### config.mk
export PLATFORM = ihp-sg13g2
export DESIGN_NAME = hilo_muldiv_unit
export DESIGN_NICKNAME = d
export VERILOG_FILES = /design/src/rtl/hilo_pkg.sv /design/src/rtl/hilo_iter_core.sv /design/src/rtl/hilo_muldiv_unit.sv
export SDC_FILE = /design/constraint.sdc
export NUM_CORES = 2
export LEC_CHECK = 0
export ABC_AREA = 1
export CAP_MARGIN = 20
export CELL_PAD_IN_SITES_DETAIL_PLACEMENT = 0
export CELL_PAD_IN_SITES_GLOBAL_PLACEMENT = 1
export CORE_MARGIN = 17
export CORE_UTILIZATION = 49
export DETAILED_ROUTE_END_ITERATION = 16
export DONT_BUFFER_PORTS = 1
export PLACE_DENSITY = 0.81
export SLEW_MARGIN = 20
export SYNTH_ARGS = -nofsm -noshare
export SYNTH_HDL_FRONTEND = slang
export SYNTH_HIERARCHICAL = 1
export SYNTH_SLANG_ARGS = --single-unit
### constraint.sdc
create_clock -name Clk -period 6.67 [get_ports Clk]
set_input_delay 0.667 -clock Clk [delete_from_list [all_inputs] [get_ports Clk]]
set_output_delay 0.667 -clock Clk [all_outputs]
set_load 0.05 [all_outputs]
### src/rtl/hilo_pkg.sv
// Shared definitions for the Hi/Lo multiply/divide unit: op encodings,
// FSM states and default datapath sizing.
package hilo_pkg;

    localparam int DEFAULT_WIDTH = 64;
    localparam int DEFAULT_CNT_W = 7;

    localparam logic [2:0] OP_NONE  = 3'b000;
    localparam logic [2:0] OP_MULT  = 3'b001;
    localparam logic [2:0] OP_MULTU = 3'b010;
    localparam logic [2:0] OP_DIV   = 3'b011;
    localparam logic [2:0] OP_DIVU  = 3'b100;
    localparam logic [2:0] OP_MTHI  = 3'b101;
    localparam logic [2:0] OP_MTLO  = 3'b110;

    typedef enum logic [1:0] {
        ST_IDLE,
        ST_MUL,
        ST_DIV,
        ST_FIX
    } hiloState_t;

endpackage

### src/rtl/hilo_iter_core.sv
// Bit-serial datapath: shift-add multiply and restoring divide on unsigned
// magnitudes, one bit per step, with its own iteration counter.
module hilo_iter_core #(
    parameter int WIDTH = 64,
    parameter int CNT_W = 7
) (
    input  logic                 clock,
    input  logic                 reset,
    input  logic                 load,
    input  logic                 step,
    input  logic                 mulMode,
    input  logic [WIDTH-1:0]     loadA,
    input  logic [WIDTH-1:0]     loadB,
    output logic [2*WIDTH-1:0]   acc,
    output logic [WIDTH-1:0]     remainder,
    output logic                 lastStep
);

    logic [WIDTH-1:0] operandB;
    logic [CNT_W-1:0] cnt;
    logic [WIDTH:0]   mulSum;
    logic [WIDTH:0]   shifted;
    logic [WIDTH:0]   trial;

    // Multiply: low half starts as the multiplier and drains out the bottom
    // while partial sums (with carry) shift in from the top.
    assign mulSum   = {1'b0, acc[2*WIDTH-1:WIDTH]} + (acc[0] ? {1'b0, operandB} : '0);
    // Divide: low half of acc is the dividend/quotient shift register.
    assign shifted  = {remainder, acc[WIDTH-1]};
    assign trial    = shifted - {1'b0, operandB};
    assign lastStep = (cnt == CNT_W'(WIDTH - 1));

    always_ff @(posedge clock or posedge reset) begin
        if (reset) begin
            acc       <= '0;
            remainder <= '0;
            operandB  <= '0;
            cnt       <= '0;
        end else if (load) begin
            acc       <= {{WIDTH{1'b0}}, loadA};
            remainder <= '0;
            operandB  <= loadB;
            cnt       <= '0;
        end else if (step) begin
            cnt <= lastStep ? '0 : cnt + 1'b1;
            if (mulMode) begin
                acc <= {mulSum, acc[WIDTH-1:1]};
            end else if (trial[WIDTH]) begin
                remainder        <= shifted[WIDTH-1:0];
                acc[WIDTH-1:0]   <= {acc[WIDTH-2:0], 1'b0};
            end else begin
                remainder        <= trial[WIDTH-1:0];
                acc[WIDTH-1:0]   <= {acc[WIDTH-2:0], 1'b1};
            end
        end
    end

endmodule

### src/rtl/hilo_muldiv_unit.sv
// EXE-stage Hi/Lo register pair with an iterative multiply/divide engine;
// stalls the pipeline while an operation is in flight.
module hilo_muldiv_unit
    import hilo_pkg::*;
#(
    parameter int WIDTH = DEFAULT_WIDTH,
    parameter int CNT_W = DEFAULT_CNT_W
) (
    input  logic             Clk,
    input  logic             Reset,
    input  logic             EXE_Start,
    input  logic [2:0]       EXE_Op,
    input  logic [WIDTH-1:0] EXE_A,
    input  logic [WIDTH-1:0] EXE_B,
    input  logic             EXE_LoRead,
    input  logic             EXE_HiRead,
    output logic             Busy,
    output logic             Stall,
    output logic             Done,
    output logic [WIDTH-1:0] Lo_ReadData,
    output logic [WIDTH-1:0] Hi_ReadData
);

    hiloState_t state, nextState;
    logic loadOp, stepEn, writeResult, writeHi, writeLo;
    logic signA, signB, isMulOp, divZero, doneReg, lastStep;
    logic reqSigned, reqMul, reqDivZero, reqSignA, reqSignB;
    logic [WIDTH-1:0]   hiReg, loReg, resultHi, resultLo;
    logic [WIDTH-1:0]   absA, absB, loadA, remainder, quotient;
    logic [2*WIDTH-1:0] acc, product;

    assign reqSigned  = (EXE_Op == OP_MULT) || (EXE_Op == OP_DIV);
    assign reqMul     = (EXE_Op == OP_MULT) || (EXE_Op == OP_MULTU);
    assign reqDivZero = !reqMul && (EXE_B == '0);
    assign reqSignA   = reqSigned && EXE_A[WIDTH-1];
    assign reqSignB   = reqSigned && EXE_B[WIDTH-1];
    assign absA       = reqSignA ? -EXE_A : EXE_A;
    assign absB       = reqSignB ? -EXE_B : EXE_B;
    // A divide by zero keeps the raw dividend so it can go straight to Hi.
    assign loadA      = reqDivZero ? EXE_A : absA;

    hilo_iter_core #(.WIDTH(WIDTH), .CNT_W(CNT_W)) iterCore (
        .clock     (Clk),
        .reset     (Reset),
        .load      (loadOp),
        .step      (stepEn),
        .mulMode   (state == ST_MUL),
        .loadA     (loadA),
        .loadB     (absB),
        .acc       (acc),
        .remainder (remainder),
        .lastStep  (lastStep)
    );

    always_ff @(posedge Clk or posedge Reset) begin
        if (Reset) state <= ST_IDLE;
        else       state <= nextState;
    end

    always_comb begin
        nextState   = state;
        loadOp      = 1'b0;
        stepEn      = 1'b0;
        writeResult = 1'b0;
        writeHi     = 1'b0;
        writeLo     = 1'b0;
        unique case (state)
            ST_IDLE: begin
                if (EXE_Start) begin
                    case (EXE_Op)
                        OP_MULT, OP_MULTU: begin
                            loadOp    = 1'b1;
                            nextState = ST_MUL;
                        end
                        OP_DIV, OP_DIVU: begin
                            loadOp    = 1'b1;
                            nextState = (EXE_B == '0) ? ST_FIX : ST_DIV;
                        end
                        OP_MTHI: writeHi = 1'b1;
                        OP_MTLO: writeLo = 1'b1;
                        default: ;
                    endcase
                end
            end
            ST_MUL, ST_DIV: begin
                stepEn = 1'b1;
                if (lastStep) nextState = ST_FIX;
            end
            ST_FIX: begin
                writeResult = 1'b1;
                nextState   = ST_IDLE;
            end
            default: nextState = ST_IDLE;
        endcase
    end

    always_ff @(posedge Clk or posedge Reset) begin
        if (Reset) begin
            signA   <= 1'b0;
            signB   <= 1'b0;
            isMulOp <= 1'b0;
            divZero <= 1'b0;
        end else if (loadOp) begin
            signA   <= reqSignA;
            signB   <= reqSignB;
            isMulOp <= reqMul;
            divZero <= reqDivZero;
        end
    end

    // Sign fix-up on the magnitude result; MIN/-1 falls out of this naturally.
    assign product  = (signA ^ signB) ? -acc : acc;
    assign quotient = acc[WIDTH-1:0];

    always_comb begin
        resultHi = product[2*WIDTH-1:WIDTH];
        resultLo = product[WIDTH-1:0];
        if (!isMulOp) begin
            if (divZero) begin
                resultLo = '1;
                resultHi = quotient;
            end else begin
                resultLo = (signA ^ signB) ? -quotient : quotient;
                resultHi = signA ? -remainder : remainder;
            end
        end
    end

    always_ff @(posedge Clk or posedge Reset) begin
        if (Reset) begin
            hiReg   <= '0;
            loReg   <= '0;
            doneReg <= 1'b0;
        end else begin
            doneReg <= writeResult;
            if (writeResult) begin
                hiReg <= resultHi;
                loReg <= resultLo;
            end else begin
                if (writeHi) hiReg <= EXE_A;
                if (writeLo) loReg <= EXE_A;
            end
        end
    end

    assign Busy        = (state != ST_IDLE);
    assign Stall       = Busy && (EXE_Start || EXE_LoRead || EXE_HiRead);
    assign Done        = doneReg;
    assign Hi_ReadData = hiReg;
    assign Lo_ReadData = loReg;

endmodule

Word-level counts from Yosys, hierarchy flattened. Cells that the tools add are included.

Reduce and logical (&&, ||, !) cells: 23. Bitwise logic cells: 1. Muxes and demuxes: 43. $add $sub $neg: 8. Eq/ne operators: 14.

Operators with widths (count): 2-to-1 mux 64 bit (20); 2-to-1 mux 128 bit (3); negator 64 bit (4); negator 128 bit (1); adder 64 x 65 -> 65 bit (1); subtractor 65 x 64 -> 65 bit (1); logical NOT 64 bit (1); 2-to-1 mux 7 bit (3); 2-to-1 mux 1 bit (13); nonzero test 2 bit (5); equality test 3 bit (second input constant) (3); adder 7 x 1 -> 7 bit (second input constant) (1); equality test 7 x 6 -> 1 bit (second input constant) (1); equality test 3 x 2 -> 1 bit (second input constant) (2); case mux 2 bit (3 select lines) (1); OR reduction 2 bit (3); equality test 2 bit (second input constant) (2); logical AND 1 bit (4); logical OR 1 bit (4); 2-to-1 mux 2 bit (2); != test 2 x 1 -> 1 bit (second input constant) (2); case mux 2 bit (2 select lines) (1); AND reduction 2 bit (2); OR reduction 4 bit (1); 8 further kinds (8).

Bits of input ports: 136. Logic and storage cells: 102. Output and inout port bits: 131. Register bits: 398.

Depth between registers and ports, before layout.
Word-level depth: 7. Gate-level depth with buffers: 47. Gate-level depth less buffers: 45.

Modules after synthesis. Netlist, hierarchy kept.

By module, submodules not included: hilo_iter_core (cells an instance 2737, times used 1, sequential area each 12884.1 um^2, area an instance 33915.3 um^2); hilo_muldiv_unit (cells an instance 2410, times used 1, sequential area each 6613.5 um^2, area an instance 26954.3 um^2).

Least setup slack after synthesis. No wires, ideal clock.

Kind: input to register. From: input port EXE_B[4]. To: register iterCore.acc[45]. Arrival time: 3.080 ns. Cell stages on the path: 28. Setup slack: 3.462 ns. Setup time: 0.128 ns. Path buffers: 5. Required time: 6.542 ns. Cell sequence: buf_8 > nor3_1 > nor2b_2 > nand2_2 > nor3_2 > nand3_1 > buf_4 > nor3_2 > nand4_1 > buf_4 > nor3_2 > nand2_2 > nor2_2 > nand2_2 > nor3_2 > nand2_2 > nor2_2 > nand2_2 > nor2_2 > nand2b_2 > nor3_2 > nor2b_2 > buf_8 > buf_8 > nand2_2 > xnor2_1 > a22oi_1 > a22oi_1.

Word-level cells in the longest chain between the ends: 4.

Ends and longest elaborated chain: from (decl) (RTL line hilo_muldiv_unit.sv:14) `input logic [WIDTH-1:0] EXE_B,`; logical NOT 64 bit (RTL line hilo_muldiv_unit.sv:34) `assign reqDivZero = !reqMul && (EXE_B == '0);`; logical AND 1 bit (RTL line hilo_muldiv_unit.sv:34); 2-to-1 mux 64 bit (RTL line hilo_muldiv_unit.sv:40) `assign loadA = reqDivZero ? EXE_A : absA;`; via loadA[45] (RTL line hilo_muldiv_unit.sv:29) `logic [WIDTH-1:0] absA, absB, loadA, remainder, quotient;`; 2-to-1 mux 128 bit (RTL line hilo_iter_core.sv:39) `end else if (load) begin`; to (signal assigned) (RTL line hilo_iter_core.sv:40) `acc <= {{WIDTH{1'b0}}, loadA};`; to (signal assigned) (RTL line hilo_iter_core.sv:47) `acc <= {mulSum, acc[WIDTH-1:1]};`; to (signal, indexed assignment) (RTL line hilo_iter_core.sv:50) `acc[WIDTH-1:0] <= {acc[WIDTH-2:0], 1'b0};`; to (decl) (RTL line hilo_iter_core.sv:14) `output logic [2*WIDTH-1:0] acc,`.

The timed path passes the listed nets, and every way through them passes these cells. A chain may end at the register's enable or synchronous reset.

Worst setup path after layout.
From: input port EXE_B[1]. To: register iterCore.acc[12].

The elaborated chain is that of the path after synthesis.

==> results by group <==
Outcome
  • Outcome: finished clean

STA
  • Final Skew: 0.0118 ns
  • Tmin final: 4.64 ns
  • Slew Limit Fails: 0
  • Slew at the pin closest to its max-slew limit: 0.580 ns
  • Final hold vios: 0
  • Setup Viol. Count Final: 0
  • RSZ-0062 raised after global routing: false
  • Max-fanout violation count: 0
  • Setup TNS: 0 ns
  • Period utilization: 69.6%
  • Min Hold Slack: 0.282 ns
  • Max Clk Rate: 215 MHz
  • Worst slew margin: 76.9%

Drt
  • # DRC: 0
  • Metal2 Routed Length: 70000 um
  • Routed vias: 33800
  • DR WL Metal4: 6230 um
  • Initial DRC Count: 2266
  • Vias per std cell: 6.43
  • DRT Pass-1 Iters: 5
  • Routed Antenna Nets: 0
  • Final wirelength: 158000 um
  • Wire per inst: 30.1 um
  • Routed wl Metal3: 81600 um

Synthesis
  • Sequential share of the synthesized area: 32.0%
  • Mapped Avg Cell Area: 11.8 um2
  • Share of the synthesized area in the top cell type: 32.0%
  • FF+latch count, synth: 398
  • Syn nets: 5283
  • Mapped cell area: 60900 um2
  • Most area-hungry cell type in the Yosys netlist: dfrbpq_1
  • Distinct cells, synth: 39
  • Yosys Warn Count: 4
  • Cells after Synth: 5147
  • Ys flop type: dfrbpq_1
  • Ranking of synthesized cells by area: dfrbpq_1, nand2_1, a21oi_1

Clock network
  • CTS hold repair buffers: 0
  • Clock latency on the worst-skew pair: 0.30 ns
  • CTS Root Buffer Type: buf_16
  • Clk sinks: 398
  • H-tree level count: 3
  • Post-CTS Setup Bufs: 0
  • CTS tree: built
  • Worst-path clk slew: 0.03 ns
  • Inserted Clock Buffers: 59
  • Post-CTS Resized: 0
  • Longest Clk Path Bufs: 3

Run
  • Max-cap violations: 0

GRT
  • Largest net degree at the start of global routing: 9
  • Initial antenna violation count: 0
  • Global route overflow: 0
  • Number of global-route vias before repair: 33400
  • Total track usage: 13.4%
  • First-pass GRT wire length: 235000 um

Cells and area
  • # diodes: 0
  • Final nets: 5384
  • Commonest non-fill, non-tap cells in the layout: inv_1, nand2_1, a21oi_1, nor2_1, o21ai_1
  • Most common cell after layout, fill and taps aside: inv_1
  • Area growth syn-to-layout: 4.05%
  • Share of cells above drive strength 1: 6.05%

Place
  • DP HPWL: 133000 um
  • Final GP Congestion: 0.504
  • Port bufs: 0

Worst setup path
  • R2r startpoint: iterCore/acc[1]
  • WP data arrival: 4.81 ns
  • WP data required: 6.84 ns
  • FF-to-FF setup slack: 2.27 ns
  • Register-to-Register Path Depth: 21
  • Reg2reg end: Hi_ReadData[57]
  • CP Class: primary input to flip-flop
  • CP startpoint kind: primary input
  • Critical Path End Type: flip-flop
  • Crit-path max FO: 8

Worst hold path
  • Worst Hold Class: flip-flop to flip-flop
  • Hold Path Stages: 1
  • Hold EP: iterCore/cnt[6]
  • Hold path start: iterCore/cnt[6]

Die
  • Core Footprint: 122000 um2
  • Top Ports: 267
  • Die area: 149000 um2
  • Starting Density: 49.8%
  • Die H: 386 um
  • Row Count: 92
  • Die X: 386 um
  • Taps Inserted: 0

Pwr
  • Power Dens Cells: 263 nW/um2
  • Total power: 16700 uW
  • Peak VDD IR: 9.24 mV
  • Pleak: 3.91 uW
==> state kept, by name, summed over array words and instances (netlist names), 2 cells and up <==
name                flops
Lo_ReadData            64
iterCore/operandB      64
iterCore/remainder     64
iterCore/acc          128
state                   2
Hi_ReadData            64
iterCore/cnt            7
==> final cells by class <==
class	count	area (um2)
Fill cell	7564	59000
Multi-Input combinational cell	3689	34100
Sequential cell	398	19500
Inverter	731	4080
Clock buffer	65	2950
Timing Repair Buffer	369	2680
Clock inverter	1	7.26
==> logic make-up (layout without fill, tap and decap cells) <==
logic type,after synthesis,in the layout,share of synthesized area [%]
AOI/OAI and AO/OA,1348,1348,21.2
buffers and inverters,1060,1166,11.9
and+or+nand+nor,2105,2105,29.2
xor gates and xnor gates,236,236,5.63
DFF,398,398,32.0
==> per-layer routing <==
layer   vias up  track usage [%]  share of wire (%)
Metal5        -           0.0411              0.091
Metal4       10            0.173                3.9
Metal3      874             25.2                 52
Metal2    15500             28.2                 44
Metal1    17400                -                  -
==> power breakdown <==
group	internal (uW)	total (uW)	switching, uW
Combinational	2700	7960	5260
Sequential	4940	6540	1600
Clock	1420	2160	746
Total	9050	16700	7610
==> Yosys cell counts, types with 9 or more instances <==
cell      number
nor3_2        18
buf_1        273
buf_2          9
nand4_1       26
nor4_1        43
nor2b_1       53
nor2_1       518
a22oi_1      284
xor2_1        24
nand3b_1      21
nor2_2        41
nand2b_1      95
dfrbpq_1     398
o21ai_1      496
nor3_1       134
nand2b_2      11
inv_2         14
a221oi_1      17
xnor2_1      212
buf_4         15
nand3_1      223
and2_1        56
nand2_1      678
a21o_1        23
buf_8         26
and3_1        22
inv_1        711
a21oi_1      527
nand2_2      155
==> critical path: stages <==
cell and delay [ns]:
nor2_2 0.19, nand3_1 0.27, nor2b_2 0.12, nand2_2 0.14
nor3_2 0.16, nand3_1 0.21, nor3_2 0.18, nand4_1 0.37
nor3_2 0.20, nand2_2 0.09, nor2_2 0.11, nand2_2 0.10
nor3_2 0.17, nand2_2 0.10, nor2_2 0.10, nand2_2 0.15
nor3_2 0.22, nand3b_1 0.20, nand2_2 0.18, buf_1 0.28
buf_1 0.25, nor2_2 0.06, xnor2_1 0.10, a22oi_1 0.09
a22oi_1 0.08
==> per-stage QoR <==
stage               setup slack (ns)  cell area [um2]  utilization (%)  instances
floorplan                       1.35            60900                -       5147
global placement                1.74            60400             49.4       5187
detailed placement              1.61            60400             49.4       5187
CTS                             1.97            63300             51.8       5253
global route                    1.50            63300             51.8       5253
finish                          2.03            63300             51.8       5253
==> worst max-delay path by stage <==
stage                  start          endpoint  cells after the start
floorplan              Reset   iterCore/acc[0]                      1
global placement    EXE_B[1]  iterCore/acc[18]                     25
detailed placement  EXE_B[1]  iterCore/acc[18]                     25
CTS                 EXE_B[1]  iterCore/acc[12]                     25
global route        EXE_B[1]  iterCore/acc[17]                     25
finish              EXE_B[1]  iterCore/acc[12]                     25
No activity file was read; power rests on OpenSTA's default activity.
